## src/rtl/cordic_vectoring_pkg.sv

```systemverilog
// cordic_vectoring_pkg: package cordic_pkg with FSM states, arctangent table and gain constant
package cordic_pkg;
  typedef enum logic [1:0] {IDLE, ROTATE, COMP, DONE} state_t;
  localparam real PI = 3.14159265358979323846;
  localparam real K_GAIN = 0.6072529;
  function automatic real atan_rad(int i);
    real x, t, s;
    x = 1.0;
    for (int j = 0; j < i; j++) x = x / 2.0;
    t = x;
    s = 0.0;
    // Taylor series; atan(1) converges too slowly so it is taken exactly
    for (int k = 0; k < 64; k++) begin
      s = (k % 2 == 0) ? s + t / $itor(2 * k + 1) : s - t / $itor(2 * k + 1);
      t = t * x * x;
    end
    return i == 0 ? PI / 4.0 : s;
  endfunction
  function automatic int atan_lsb(int i, int aw);
    real s;
    s = atan_rad(i);
    for (int j = 1; j < aw; j++) s = s * 2.0;
    return $rtoi(s / PI + 0.5);
  endfunction
  function automatic int gain_k(int dw);
    real s;
    s = K_GAIN;
    for (int j = 0; j < dw; j++) s = s * 2.0;
    return $rtoi(s + 0.5);
  endfunction
endpackage

```

## src/rtl/cordic_vectoring_if.sv

```systemverilog
// cordic_vectoring_if: valid/ready input pair and result channels of the vectoring CORDIC
interface cordic_vectoring_if #(
  parameter int DW = 16,
  parameter int AW = 16
);
  logic                 valid_i;
  logic                 ready_o;
  logic signed [DW-1:0] x_i;
  logic signed [DW-1:0] y_i;
  logic                 valid_o;
  logic                 ready_i;
  logic [DW+1:0]        mag_o;
  logic signed [AW-1:0] a_o;
  modport slave (input valid_i, x_i, y_i, ready_i, output ready_o, valid_o, mag_o, a_o);
  modport master (output valid_i, x_i, y_i, ready_i, input ready_o, valid_o, mag_o, a_o);
endinterface

```

## src/rtl/cordic_vectoring_rotator.sv

```systemverilog
// vector_rotator: one combinational vectoring micro-rotation steering y toward zero
module vector_rotator #(
  parameter int W  = 18,
  parameter int AW = 16,
  parameter int SW = 4
) (
  input  logic signed [W-1:0]  x,
  input  logic signed [W-1:0]  y,
  input  logic signed [AW-1:0] a,
  input  logic [SW-1:0]        sh,
  input  logic signed [AW-1:0] atan,
  output logic signed [W-1:0]  xn,
  output logic signed [W-1:0]  yn,
  output logic signed [AW-1:0] an
);
  logic pos;
  logic signed [W-1:0] xs, ys;
  assign pos = !y[W-1];
  assign xs = x >>> sh;
  assign ys = y >>> sh;
  assign xn = pos ? x + ys : x - ys;
  assign yn = pos ? y - xs : y + xs;
  assign an = pos ? a + atan : a - atan;
endmodule

```

## src/rtl/cordic_vectoring.sv

```systemverilog
// cordic_vectoring: iterative vectoring CORDIC giving magnitude and atan2; CORDIC_VECTORING_GAIN_COMP_EN adds gain compensation
module cordic_vectoring
  import cordic_pkg::*;
#(
  parameter int DW   = 16,
  parameter int AW   = 16,
  parameter int ITER = 14
) (
  input logic clk_i,
  input logic srst_i,
  cordic_vectoring_if.slave bus
);
  localparam int W  = DW + 2;
  localparam int IW = ITER > 1 ? $clog2(ITER) : 1;
  localparam logic signed [AW-1:0] QTR = AW'(1) << (AW - 2);
  state_t state, next;
  logic signed [W-1:0] x, y, xn, yn, xe, ye, x0, y0;
  logic signed [AW-1:0] a, an, a0;
  logic [IW-1:0] i;
  logic zero, last, xneg, yneg;
  logic [AW-1:0] atan_rom [2**IW];
  for (genvar k = 0; k < 2**IW; k++) begin : g_atan
    localparam logic [AW-1:0] AT = AW'(atan_lsb(k, AW));
    assign atan_rom[k] = AT;
  end
  // Quadrant pre-rotation brings the vector into the right half plane
  assign xneg = bus.x_i[DW-1];
  assign yneg = bus.y_i[DW-1];
  assign xe = {{2{bus.x_i[DW-1]}}, bus.x_i};
  assign ye = {{2{bus.y_i[DW-1]}}, bus.y_i};
  assign x0 = !xneg ? xe : yneg ? -ye : ye;
  assign y0 = !xneg ? ye : yneg ? xe : -xe;
  assign a0 = !xneg ? '0 : yneg ? -QTR : QTR;
  vector_rotator #(.W(W), .AW(AW), .SW(IW)) u_rot (
    .x(x), .y(y), .a(a), .sh(i), .atan(atan_rom[i]), .xn(xn), .yn(yn), .an(an)
  );
  assign last = i == IW'(ITER - 1);
`ifdef CORDIC_VECTORING_GAIN_COMP_EN
  localparam logic [DW-1:0] KG = DW'(gain_k(DW));
  localparam state_t POST = COMP;
  logic signed [W+DW:0] prod;
  logic signed [W-1:0] xc;
  assign prod = x * $signed({1'b0, KG});
  assign xc = prod[DW +: W];
`else
  localparam state_t POST = DONE;
`endif
  always_ff @(posedge clk_i) state <= srst_i ? IDLE : next;
  always_comb
    next = state == IDLE   ? (bus.valid_i ? ROTATE : IDLE) :
           state == ROTATE ? (last ? POST : ROTATE) :
           state == COMP   ? DONE :
                             (bus.ready_i ? IDLE : DONE);
  always_ff @(posedge clk_i)
    if (srst_i) begin
      x <= '0;
      y <= '0;
      a <= '0;
      i <= '0;
      zero <= 1'b0;
    end else if (state == IDLE && bus.valid_i) begin
      x <= x0;
      y <= y0;
      a <= a0;
      i <= '0;
      zero <= bus.x_i == '0 && bus.y_i == '0;
    end else if (state == ROTATE) begin
      x <= xn;
      y <= yn;
      a <= an;
      i <= i + 1'b1;
    end
`ifdef CORDIC_VECTORING_GAIN_COMP_EN
    else if (state == COMP) x <= xc;
`endif
  assign bus.ready_o = state == IDLE;
  assign bus.valid_o = state == DONE;
  // A zero vector has no defined phase; report it as all zeros
  assign bus.mag_o = bus.valid_o && !zero ? $unsigned(x) : '0;
  assign bus.a_o = bus.valid_o && !zero ? a : '0;
endmodule

```

## src/flat_wrapper.sv

```systemverilog
// flat-port wrapper written by rule: the top's interface ports become plain ports
module cordic_vectoring_flat import cordic_pkg::*;
#(
  parameter int DW   = 16,
  parameter int AW   = 16,
  parameter int ITER = 14
)
  (clk_i, srst_i, bus_valid_i, bus_x_i, bus_y_i, bus_ready_i, bus_ready_o, bus_valid_o, bus_mag_o, bus_a_o);
  cordic_vectoring_if #(.DW(DW), .AW(AW)) bus_i ();
  input logic clk_i;
  input logic srst_i;
  input wire logic [$bits(bus_i.valid_i)-1:0] bus_valid_i;
  input wire logic [$bits(bus_i.x_i)-1:0] bus_x_i;
  input wire logic [$bits(bus_i.y_i)-1:0] bus_y_i;
  input wire logic [$bits(bus_i.ready_i)-1:0] bus_ready_i;
  output wire logic [$bits(bus_i.ready_o)-1:0] bus_ready_o;
  output wire logic [$bits(bus_i.valid_o)-1:0] bus_valid_o;
  output wire logic [$bits(bus_i.mag_o)-1:0] bus_mag_o;
  output wire logic [$bits(bus_i.a_o)-1:0] bus_a_o;
  assign bus_i.valid_i = bus_valid_i;
  assign bus_i.x_i = bus_x_i;
  assign bus_i.y_i = bus_y_i;
  assign bus_i.ready_i = bus_ready_i;
  assign bus_ready_o = bus_i.ready_o;
  assign bus_valid_o = bus_i.valid_o;
  assign bus_mag_o = bus_i.mag_o;
  assign bus_a_o = bus_i.a_o;
  cordic_vectoring #(.DW(DW), .AW(AW), .ITER(ITER)) u_core (.clk_i(clk_i), .srst_i(srst_i), .bus(bus_i));
endmodule
```

## config.mk

```make
export PLATFORM = ihp-sg13g2
export DESIGN_NAME = cordic_vectoring_flat
export DESIGN_NICKNAME = d
export VERILOG_FILES = /design/src/rtl/cordic_vectoring_pkg.sv /design/src/rtl/cordic_vectoring_if.sv /design/src/rtl/cordic_vectoring_rotator.sv /design/src/rtl/cordic_vectoring.sv /design/src/flat_wrapper.sv
export SDC_FILE = /design/constraint.sdc
export NUM_CORES = 1
export LEC_CHECK = 0
export ABC_CLOCK_PERIOD_IN_PS = 5500
export BUFFER_PORTS_ARGS = -buffer_cell sg13g2_buf_2
export CAP_MARGIN = 5
export CELL_PAD_IN_SITES_DETAIL_PLACEMENT = 1
export CELL_PAD_IN_SITES_GLOBAL_PLACEMENT = 1
export CORE_MARGIN = 25
export CORE_UTILIZATION = 54
export CTS_CLUSTER_SIZE = 8
export DETAILED_ROUTE_END_ITERATION = 16
export PLACE_DENSITY_LB_ADDON = 0.05
export SKIP_LAST_GASP = 1
export SLEW_MARGIN = 20
export SYNTH_ARGS = -nofsm -noshare
export SYNTH_HDL_FRONTEND = slang
export SYNTH_HIERARCHICAL = 1
export SYNTH_SLANG_ARGS = --single-unit
```

## constraint.sdc

```tcl
create_clock -name clk_i -period 5.5 [get_ports clk_i]
set_input_delay 0 -clock clk_i [delete_from_list [all_inputs] [get_ports clk_i]]
set_output_delay 0 -clock clk_i [all_outputs]
set_load 0.01 [all_outputs]
```

### After elaboration in Yosys (flattened, before gate mapping)

Memory sizes are Yosys's and may differ from the RTL's.
Index checks and enable logic that the tools add are counted.
W data, S select, Z words.

* memory bits (read-only): 256
* output and inout bits: 36
* input port bits: 36
* bits in latches: 0
* register bits after elaboration: 59
* memories: 1
* bits in writable memories: 0
* logic and storage cells: 58

* div/mod/pow operators: 0
* shifts and indexed selects: 2
* multiplexer cells: 25
* add/sub/neg operators: 9
* multiply operators: 0
* $lt $le $gt $ge: 1
* bitwise gates (word level): 1
* eq/ne operators: 4
* reduce and logical (&&, ||, !) cells: 9

Memories
* (name not given): depth 16, bits a word 16, rd ports 1, clocked after Yosys merged registers in 0, write ports 0, line cordic_vectoring.sv:35 `.x(x), .y(y), .a(a), .sh(i), .atan(atan_rom[i]), .xn(xn), .yn(yn), .an(an)`

Operators with widths (number)
* $mux W18: 11
* $mux W16: 8
* $add A18 B18 Y18: 2
* $neg A16 Y18: 2
* $sshr A18 B4 Y18: 2
* $sub A18 B18 Y18: 2
* $logic_not A16 Y1: 2
* $add A16 B16 Y16: 1
* $sub A16 B16 Y16: 1
* $mux W2: 5
* $ge A5 B5 Y1 const B: 1
* $not A4 Y5: 1
* $add A4 B1 Y4 const B: 1
* $eq A2 B2 Y1 const B: 2
* $eq A4 B4 Y1 const B: 1
* $logic_and A1 B1 Y1: 3
* $eq A2 B1 Y1 const B: 1
* $logic_not A2 Y1: 1
* $reduce_bool A2 Y1: 1
* $reduce_or A2 Y1: 1
* $logic_not A1 Y1: 1
* $mux W1: 1

### Depth between registers and ports, before layout

Gate-level depths: netlist of run 1.

* depth in word-level cells: 8
* depth in mapped cells: 27
* depth with buffers taken out: 22

### Cells and area by module

The synthesis of run 1 kept the hierarchy.

Modules (own cells, without submodules)
* vector_rotator: instances 1, cells an instance 929, area each 10983.8 um2, seq. area each 0.0 um2
* cordic_vectoring: instances 1, cells an instance 517, area each 7197.0 um2, seq. area each 2890.3 um2

### Worst setup path before layout of run 1

Ideal clock, no wire load.

* path kind: register to register
* from: reg u_core.i[1]
* to: reg u_core.a[15]
* arrival time: 2.966 ns
* clock period less this slack: 3.097 ns
* path buffers: 3
* path slack: 2.403 ns
* data required time: 5.369 ns
* stages on the path, launching flop included: 24
* library setup time: 0.131 ns
* cell sequence: dfrbpq_1 buf_1 or2_1 a221oi_1 nor2_1 a21o_1 a22oi_1 a21oi_1 o21ai_1 a21oi_1 a221oi_1 o21ai_1 a22oi_1 buf_1 o21ai_1 nand3_1 buf_1 a221oi_1 nor4_1 nand2b_1 a221oi_1 xnor2_1 a221oi_1 nor3_1

* word-level cells in the longest chain between the ends: 8
* elaborated cells on any way between the ends: 9
* those cells by class: add/sub: 2; mux: 5; bitwise: 1; memory: 1

Ends and longest elaborated chain
* start, declared: line cordic_vectoring.sv:19 `logic [IW-1:0] i;`
* start signal, assigned: line cordic_vectoring.sv:71 `i <= i + 1'b1;`
* $not A4 Y5 (implied by the code) *: line cordic_vectoring.sv:35
* $mem_v2 Z16 W16 *
* $mux W16 (implied by the code) * (2 in a row): line cordic_vectoring.sv:35
* $add A16 B16 Y16 / $sub A16 B16 Y16 (equally long branches): line cordic_vectoring_rotator.sv:23 `assign an = pos ? a + atan : a - atan;`
* $mux W16 *: line cordic_vectoring_rotator.sv:23
* net u_core.an[15]: line cordic_vectoring.sv:18 `logic signed [AW-1:0] a, an, a0;`
* $mux W16 *: line cordic_vectoring.sv:67 `end else if (state == ROTATE) begin`
* $mux W16 *: line cordic_vectoring.sv:61 `end else if (state == IDLE && bus.valid_i) begin`
* end signal, assigned: line cordic_vectoring.sv:70 `a <= an;`
* end, declared: line cordic_vectoring.sv:18

The timed path passes the listed nets; every way through them passes the cells marked *. The select of a mux whose other input is x is not followed.
A chain may end at the register's enable or synchronous reset.

### Worst setup path in the final report of run 1

* from: reg u_core.i[0]
* to: reg u_core.y[14]

* word-level cells in the longest chain between the ends: 5
* elaborated cells on any way between the ends: 6
* those cells by class: add/sub: 2; shift: 1; mux: 3

Ends and longest elaborated chain
* $sshr A18 B4 Y18 *: line cordic_vectoring_rotator.sv:19 `assign xs = x >>> sh;`
* $sub A18 B18 Y18 / $add A18 B18 Y18 (equally long branches): line cordic_vectoring_rotator.sv:22 `assign yn = pos ? y - xs : y + xs;`
* $mux W18 *: line cordic_vectoring_rotator.sv:22
* net u_core.yn[14]: line cordic_vectoring.sv:17 `logic signed [W-1:0] x, y, xn, yn, xe, ye, x0, y0;`
* $mux W18 *: line cordic_vectoring.sv:67
* $mux W18 *: line cordic_vectoring.sv:61
* end signal, assigned: line cordic_vectoring.sv:63 `y <= y0;`
* end signal, assigned: line cordic_vectoring.sv:69 `y <= yn;`
* end, declared: line cordic_vectoring.sv:17

Marks and branches as above.

==> qor.csv, run 1 <==
metric,value,unit
drt initial violations,760,
post-synthesis sequential area ratio,15.90,%
minimum clock period,4.451,ns
Total GRT Usage,12.53,%
via count,11230,
"Net count, final",1652,
share of layout cells above drive strength 1,6.733,%
Max Buffers Root-to-Sink,2,
clk_skew,0.007910,ns
wire length per cell,32.06,um
switching pwr,0.001904,W
Fill cells,2456,
Mapped Cells,1446,
launch point of the worst path,u_core/i[0]$_SDFFE_PP0P_,
DR DRC count,0,
clock net sink count,59,
Crit Path Max Fanout,8,
Gate power share,64.0,%
largest net degree at the start of global routing,17,
CP startpoint kind,flop,
worst r2r src,u_core/i[0]$_SDFFE_PP0P_,
Relative slew margins,75.97,%
hold buffer count at cts,28,
Metal4 Wirelength,2308,um
CP arrival,4.63,ns
HP Start,bus_y_i[7],
Worst-Margin Slew,0.6024,ns
router iterations before antenna repair,5,
Max Cap Viol,0,
WL Metal2,25150,um
switching share of power,46.14,%
maximum VDD drop,17260,uV
DP Area,18880,sq um
Seq cells post-synth,59,
P_leak,739.3,nW
"commonest non-fill, non-tap cell in the layout",nor2_1,
vias in the first global route,11490,
Root Buffer,buf_8,
final setup violation count,0,
worst skew pair latency,0.30,ns
Ys Warns,5,
"Reg clk slew, reported paths",0.03,ns
hold crit path type,input pin to flop,
syn_area_per_cell,12.57,sq um
setup repair bufs after CTS,0,
synthesis-to-layout area growth,10.61,%
Yosys cell types,39,
Chip Width,233.5,um
CTS tree,built,
Seq pwr share,21.1,%
total grt overflow,0,
most frequent cells in the layout,"nor2_1, buf_1, a21oi_1, xnor2_1, o21ai_1",
"Gates resized, CTS repair",0,
Core Box Area,33180,sq um
n_taps,0,
Routed Antenna Nets,0,
first-pass GRT wire length,80550,um
setup TNS,0,ns
fin. max-slew vios,0,
antenna violations before repair,0,
maximum clock rate,0.2247,GHz
status,"finished, violations left",
crit share post-route,80.93,%
RSZ-0062 raised after global routing,no,
Routability Congestion,0.5496,
drt via density,6.938,
mapped cell area,18180,sq um
power density cells,205.2,nW/um^2
final hold vios,0,
die area,54520,sq um
Post-Route WL,51910,um
I/O pin count,72,
failing checks,fanout limit,
Post-synth top flop,dfrbpq_1,
Initial Util,54.80,%
clock share of power,14.9,%
max-fanout violation count,1,
"Design Area, Final",20110,sq um
ant diodes,0,
Metal3 wire len,24390,um
num rows,48,
Worst Setup End Kind,flop,
Required @ worst endpoint,5.68,ns
total CTS buffers,17,
die height,233.5,um
internal power,0.002222,W
H-tree level count,4,
dpl hpwl,41280,um
critical path type,flop to flop,
Port Buffers,71,
routing by layer:
metal	share of wire, %	track usage [%]	vias to the layer above
Metal2	48	29.97	5431
Metal4	4.4	0.3674	6
Metal5	0.094	0	-
Metal1	-	-	5420
Metal3	47	20.73	376
stage by stage:
step / total power [W] / hold slack [ns] / std cells / util (%) / worst slack, ns
6_report: 0.004126 / 0.03314 / 1619 / 60.61 / 1.049
5_1_grt: 0.004413 / 0.01743 / 1619 / 60.61 / 0.8116
3_5_place_dp: 0.003404 / 0.1674 / 1569 / 56.89 / 1.243
3_3_place_gp: 0.003338 / 0.1663 / 1569 / 56.89 / 1.464
4_1_cts: 0.004079 / 0.005154 / 1619 / 60.61 / 1.120
2_1_floorplan: 0.002790 / 0.08660 / 1507 / - / 2.403
power by group through the flow:
| stage | clock network (W) | logic, W | registers, W |
|---|---|---|---|
| after detailed placement | 0 | 0.00253 | 0.000871 |
| after global placement | 0 | 0.00247 | 0.000867 |
| after global routing | 0.000642 | 0.00289 | 0.000883 |
| final | 0.000616 | 0.00264 | 0.000870 |
| after floorplan | 0 | 0.00202 | 0.000774 |
| after CTS | 0.000623 | 0.00259 | 0.000867 |
path summary, 6_finish.rpt:
path | endpoint | slack (ns) | cells after the start
hold reg to reg | u_core/zero$_SDFFE_PP0P_ | 0.31 | 2
hold / removal | u_core/y[7]$_SDFFE_PP0P_ | 0.03 | 4
setup reg to reg | u_core/y[14]$_SDFFE_PP0P_ | 1.05 | 22
setup / recovery | u_core/y[14]$_SDFFE_PP0P_ | 1.05 | 22
Yosys cell counts, types with 5 or more instances:
| cell | instances | area, sq um |
|---|---|---|
| inv_1 | 90 | 489.9 |
| nand4_1 | 23 | 250.4 |
| a21oi_1 | 114 | 1034 |
| nor2_1 | 146 | 1060 |
| nor3_1 | 37 | 335.7 |
| nor4_1 | 21 | 228.6 |
| buf_1 | 84 | 609.6 |
| buf_2 | 39 | 353.8 |
| or3_1 | 12 | 152.4 |
| a22oi_1 | 35 | 379.7 |
| mux2_1 | 51 | 925.3 |
| nand3b_1 | 6 | 76.20 |
| or4_1 | 6 | 87.09 |
| nor2b_1 | 27 | 244.9 |
| nand2b_1 | 25 | 226.8 |
| nand2_1 | 96 | 696.7 |
| buf_4 | 9 | 130.6 |
| or2_1 | 21 | 190.5 |
| buf_8 | 7 | 165.1 |
| nor4_2 | 8 | 174.2 |
| o21ai_1 | 113 | 1025 |
| and4_1 | 5 | 72.58 |
| xor2_1 | 38 | 551.6 |
| a221oi_1 | 51 | 740.3 |
| nand3_1 | 44 | 399.2 |
| and2_1 | 70 | 635.0 |
| mux4_1 | 45 | 1715 |
| a21o_1 | 29 | 368.3 |
| xnor2_1 | 114 | 1655 |
| dfrbpq_1 | 59 | 2890 |
kinds of logic after synthesis:
kind of cell / count (synthesis) / share of synthesized area, %
AND/OR/NAND/NOR: 557 / 27.29
AO/OA/AOI/OAI: 346 / 19.83
buffers and inverters: 234 / 10.24
XOR/XNOR: 152 / 12.14
multiplexers: 96 / 14.52
flip-flops: 59 / 15.90
other: 2 / 0.07984
layout make-up:
class / instances / area [sq um] / area share [%]
Timing Repair Buffer: 231 / 2059 / 10.24
Inverter: 93 / 511.7 / 2.544
Clock buffer: 17 / 749.3 / 3.726
Tie cell: 63 / 457.2 / 2.274
Sequential cell: 59 / 2890 / 14.37
Clock inverter: 5 / 27.22 / 0.1353
Multi-Input combinational cell: 1151 / 13420 / 66.71
registers in the layout, indices dropped and copies added (netlist names):
name / flops
u_core/x: 18
u_core/y: 18
u_core/a: 16
u_core/i: 4
u_core/state: 2
u_core/zero: 1
critical path, cell delays in order, from the launching register on:
cell and delay [ns]:
dfrbpq_1 0.19, buf_1 0.24, buf_1 0.38, mux4_1 0.37, mux4_1 0.23, buf_1 0.17, or3_1 0.18, nor4_1 0.28
mux2_1 0.19, o21ai_1 0.12, nor4_1 0.19, a221oi_1 0.20, nand4_1 0.09, nand4_1 0.25, nor2_1 0.17, a21oi_1 0.13
a21oi_1 0.12, xnor2_1 0.15, inv_1 0.06, a21oi_1 0.07, o21ai_1 0.07, a221oi_1 0.10, dlygate4sd3_1 0.40
No activity file was read; power rests on OpenSTA's default activity.
==> run 2: changes to the inputs <==
ABC_CLOCK_PERIOD_IN_PS = 4140   (was 5500)
CORE_UTILIZATION = 50   (was 54)
clock period = 4.14 ns   (was 5.5 ns; I/O delays follow)
==> qor.csv, run 2 (same netlist as run 1, synthesis figures left out) <==
metric,value,unit
CTS tree,built,
Relative slew margins,81.45,%
share of layout cells above drive strength 1,7.922,%
power density cells,274.2,nW/um^2
DR DRC count,0,
clock net sink count,59,
R2R Setup Slk,0.15,ns
pre-CTS setup slack,0.2760,ns
first-pass GRT wire length,79230,um
maximum clock rate,0.2508,GHz
worst skew pair latency,0.30,ns
Initial Util,50.61,%
Max Buffers Root-to-Sink,2,
fin. max-slew vios,0,
Required @ worst endpoint,4.32,ns
H-tree level count,4,
"Reg clk slew, reported paths",0.03,ns
Post-Route WL,51980,um
R2R cell count,21,
Routed Antenna Nets,0,
Seq pwr share,20.9,%
router iterations before antenna repair,5,
via count,11230,
Fill cells,2667,
dpl hpwl,41830,um
max-fanout violation count,1,
drt initial violations,853,
final setup violation count,0,
Hold Path Stages,5,
hold slack,0.03354,ns
Hold Crit Endpoint,u_core/x[1]$_SDFFE_PP0P_,
RR Endpoint,u_core/y[14]$_SDFFE_PP0P_,
Total GRT Usage,11.66,%
clk_skew,0.01365,ns
post-route insts no fill,1641,
synthesis-to-layout area growth,12.22,%
Crit Path Max Fanout,8,
Routability Congestion,0.5439,
Root Buffer,buf_8,
hold crit path type,input pin to flop,
switching pwr,0.002600,W
Final WS setup,0.1525,ns
wire length per cell,31.68,um
minimum clock period,3.988,ns
Worst Setup End Kind,flop,
internal power,0.002994,W
total CTS buffers,17,
critical path type,flop to flop,
ant diodes,0,
RSZ-0062 raised after global routing,yes,
antenna violations before repair,0,
die area,57930,sq um
Gate power share,64.3,%
Worst-Margin Slew,0.4651,ns
"commonest non-fill, non-tap cell in the layout",nor2_1,
largest net degree at the start of global routing,17,
final hold vios,0,
dpl cells,1575,
Reg area,2890,sq um
Max Cap Viol,0,
I/O pin count,72,
switching share of power,46.48,%
vias in the first global route,11150,
crit share post-route,96.32,%
Tot Pwr,0.005595,W
Chip Width,240.7,um
Port Buffers,71,
failing checks,fanout limit,
most frequent cells in the layout,"nor2_1, buf_1, a21oi_1, xnor2_1, o21ai_1",
die height,240.7,um
P_leak,894.1,nW
n_taps,0,
status,"finished, violations left",
Core Box Area,35930,sq um
multi-input logic area,13470,sq um
clock share of power,14.8,%
maximum VDD drop,4607,uV
total grt overflow,0,
drt via density,6.845,
CP startpoint kind,flop,
num rows,50,
biggest regs,"u_core/x: 18 flops, u_core/y: 18 flops, u_core/a: 16 flops",
CP arrival,4.17,ns
worst r2r src,u_core/i[0]$_SDFFE_PP0P_,
"Net count, final",1674,
HP Start,bus_x_i[1],
==> run 2: worst max-delay path by stage <==
| stage | start | end | depth (start not counted) |
|---|---|---|---|
| 4_1_cts | u_core/i[3]$_SDFFE_PP0P_ | u_core/y[14]$_SDFFE_PP0P_ | 22 |
| 6_report | u_core/i[0]$_SDFFE_PP0P_ | u_core/y[14]$_SDFFE_PP0P_ | 21 |
| 3_5_place_dp | u_core/i[3]$_SDFFE_PP0P_ | u_core/y[17]$_SDFFE_PP0P_ | 20 |
| 5_1_grt | u_core/i[0]$_SDFFE_PP0P_ | u_core/y[14]$_SDFFE_PP0P_ | 22 |
| 3_3_place_gp | u_core/i[3]$_SDFFE_PP0P_ | u_core/y[17]$_SDFFE_PP0P_ | 20 |
| 2_1_floorplan | u_core/i[1]$_SDFFE_PP0P_ | u_core/a[15]$_SDFFE_PP0P_ | 23 |
==> run 2: per-stage QoR <==
stage                     setup TNS, ns  instance area [sq um]  utilization [%]
after floorplan                       0                  18620                -
after global placement                0                  18950            52.74
after detailed placement              0                  18950            52.74
after CTS                             0                  20230            56.31
after global routing           -0.08529                  20400            56.80
final                                 0                  20400            56.80
==> run 2: layout make-up <==
class	count	area share [%]
clock buffer	17	3.672
clock inverter	5	0.1334
inverter	93	2.516
multi-input combinational	1151	66.00
sequential	59	14.17
tie	63	2.241
timing repair buffer	253	11.28
==> run 2: power groups by stage <==
stage | clock network, W | registers (W) | logic (W)
after floorplan | 0 | 0.00103 | 0.00268
after global placement | 0 | 0.00117 | 0.00331
after detailed placement | 0 | 0.00117 | 0.00340
after CTS | 0.000835 | 0.00117 | 0.00349
after global routing | 0.000864 | 0.00119 | 0.00395
final | 0.000827 | 0.00117 | 0.00360
==> run 2: critical path, stage by stage, from the launching register on <==
cell           delay, ns
dfrbpq_1            0.28
buf_2               0.17
buf_1               0.19
mux4_1              0.29
mux2_1              0.13
mux2_1              0.18
or4_1               0.21
nor4_2              0.25
or3_1               0.15
a21oi_2             0.09
nor4_1              0.17
a22oi_1             0.21
nand4_1             0.09
nand4_1             0.25
nor2_2              0.12
a21oi_1             0.13
a21oi_1             0.11
xnor2_1             0.14
buf_1               0.11
a21oi_1             0.07
a221oi_1            0.14
dlygate4sd3_1       0.40
==> run 2: routing by layer <==
metal   track usage [%]  share of wire (%)  wire length, um
Metal5                0               0.12               63
Metal4           0.1497                4.4             2266
Metal3            18.03                 44            22640
Metal2            29.67                 52            27020
==> run 2: what timing repair did <==
action	CTS	global route
setup buffers	0	12
hold endpoints to repair	25	1
endpoints found under the setup margin	0	8
hold buffers	31	1
resized for setup	0	14
==> run 3: changes to the inputs <==
BUFFER_PORTS_ARGS = unset   (was -buffer_cell sg13g2_buf_2)
CORE_UTILIZATION = 52   (was 50)
DONT_BUFFER_PORTS = 1   (was unset)
==> qor.csv, run 3 (same netlist as run 1, synthesis figures left out) <==
metric,value,unit
Chip Width,237.0,um
DR DRC count,0,
die height,237.0,um
clock net sink count,59,
post-route insts no fill,1617,
num rows,49,
failing checks,fanout limit,
final setup violation count,0,
Required @ worst endpoint,4.32,ns
Worst-Margin Slew,0.8001,ns
via count,11580,
Seq pwr share,20.4,%
Fill cells,2513,
Crit Path Max Fanout,8,
Routability Congestion,0.5438,
Final WS setup,0.1898,ns
ant diodes,0,
hold slack,0.04209,ns
Max Cap Viol,0,
Initial Util,52.71,%
fin. max-slew vios,0,
Relative slew margins,68.09,%
I/O pin count,72,
power density cells,281.1,nW/um^2
clk_skew,0.01439,ns
setup TNS,0,ns
die area,56160,sq um
"Net count, final",1650,
switching share of power,46.41,%
Total GRT Usage,12.86,%
status,"finished, violations left",
"critical path, cell by cell",buf_8 > buf_2 > mux4_1 > mux4_1 > or4_1 > nor4_2 > or3_1 > a21oi_2 > nor4_1 > a221oi_1 > nand4_1 > nand4_1 > buf_1 > nor2_1 > xor2_1 > and2_1 > nor4_1 > or4_1 > a221oi_1 > dlygate4sd3_1,
Gate power share,65.4,%
biggest regs,"u_core/x: 18 flops, u_core/y: 18 flops, u_core/a: 16 flops",
H-tree level count,4,
maximum clock rate,0.2532,GHz
pre-CTS setup slack,0.1817,ns
largest net degree at the start of global routing,56,
antenna violations before repair,0,
"Reg clk slew, reported paths",0.03,ns
Routed Antenna Nets,0,
n_taps,0,
final hold vios,0,
first-pass GRT wire length,82880,um
dpl cells,1504,
total CTS buffers,17,
"Design Area, Final",20290,sq um
critical path's largest stage delay,0.41,ns
CTS tree,built,
crit share post-route,95.42,%
max-fanout violation count,1,
P_leak,814.4,nW
DP Area,18320,sq um
Post-Route WL,55680,um
clock share of power,14.3,%
router iterations before antenna repair,5,
critical path type,flop to flop,
drt initial violations,777,
R2R cell count,20,
worst skew pair latency,0.30,ns
Hold Path Stages,3,
"commonest non-fill, non-tap cell in the layout",buf_1,
internal power,0.003057,W
Worst Setup End Kind,flop,
Core Box Area,34500,sq um
drt via density,7.161,
total grt overflow,0,
CP startpoint kind,flop,
wire length per cell,34.43,um
CP arrival,4.13,ns
minimum clock period,3.950,ns
Root Buffer,buf_8,
synthesis-to-layout area growth,11.61,%
Critical Path Slowest Stage Cell,dlygate4sd3_1,
maximum VDD drop,9142,uV
Port Buffers,0,
dpl hpwl,41560,um
share of layout cells above drive strength 1,3.958,%
switching pwr,0.002647,W
most frequent cells in the layout,"buf_1, nor2_1, xnor2_1",
Max Buffers Root-to-Sink,2,
vias in the first global route,11250,
hold crit path type,input pin to flop,
run 3: power by group through the flow:
stage | Clock [W] | Combinational, W | Sequential, W
floorplan | 0 | 0.00268 | 0.00103
global placement | 0 | 0.00333 | 0.00116
detailed placement | 0 | 0.00341 | 0.00116
CTS | 0.000822 | 0.00355 | 0.00116
global route | 0.000846 | 0.00406 | 0.00118
finish | 0.000814 | 0.00373 | 0.00116
run 3: metrics by stage:
step	util [%]	power (W)
6_report	58.83	0.005705
5_1_grt	58.83	0.006089
3_3_place_gp	53.10	0.004485
4_1_cts	57.81	0.005535
2_1_floorplan	-	0.003706
3_5_place_dp	53.10	0.004574
run 3: layout make-up:
cell class	instances	area, sq um	area share, %
Clock buffer	17	749.3	3.693
Clock inverter	5	27.22	0.1341
Inverter	93	511.7	2.521
Multi-Input combinational cell	1151	13470	66.36
Sequential cell	59	2890	14.24
Tie cell	63	457.2	2.253
Timing Repair Buffer	229	2190	10.79
run 3: final timing paths:
| check | slack [ns] | end | from |
|---|---|---|---|
| hold reg to reg | 0.33 | u_core/zero$_SDFFE_PP0P_ | u_core/zero$_SDFFE_PP0P_ |
| setup reg to reg | 0.19 | u_core/y[12]$_SDFFE_PP0P_ | u_core/i[0]$_SDFFE_PP0P_ |
| hold / removal | 0.04 | u_core/y[8]$_SDFFE_PP0P_ | bus_y_i[8] |
| setup / recovery | 0.19 | u_core/y[12]$_SDFFE_PP0P_ | u_core/i[0]$_SDFFE_PP0P_ |
run 3: layer usage:
metal	GRT usage (%)	wire length (um)	part of all wire, %	vias to the layer above
Metal5	0	0	0	-
Metal4	0.6426	3450	6.2	0
Metal3	20.32	24810	45	486
Metal2	31.75	27420	49	5675
Metal1	-	-	-	5418
run 3: worst max-delay path, delay by kind of cell (launching register included):
family                 cells  cell delay (ns)
flip-flops                 1             0.24
AO/OA/AOI/OAI              3             0.39
multiplexers               2             0.56
buffers and inverters      4             0.84
AND/OR/NAND/NOR           10             1.62
XOR/XNOR                   1             0.18
run 3: timing repair:
action | 4_1_cts | 5_1_grt
hold buffers | 52 | 0
endpoints found under the setup margin | 0 | 12
endpoints found under the hold margin | 59 | 0
gates resized for setup | 0 | 10
setup buffers | 0 | 24
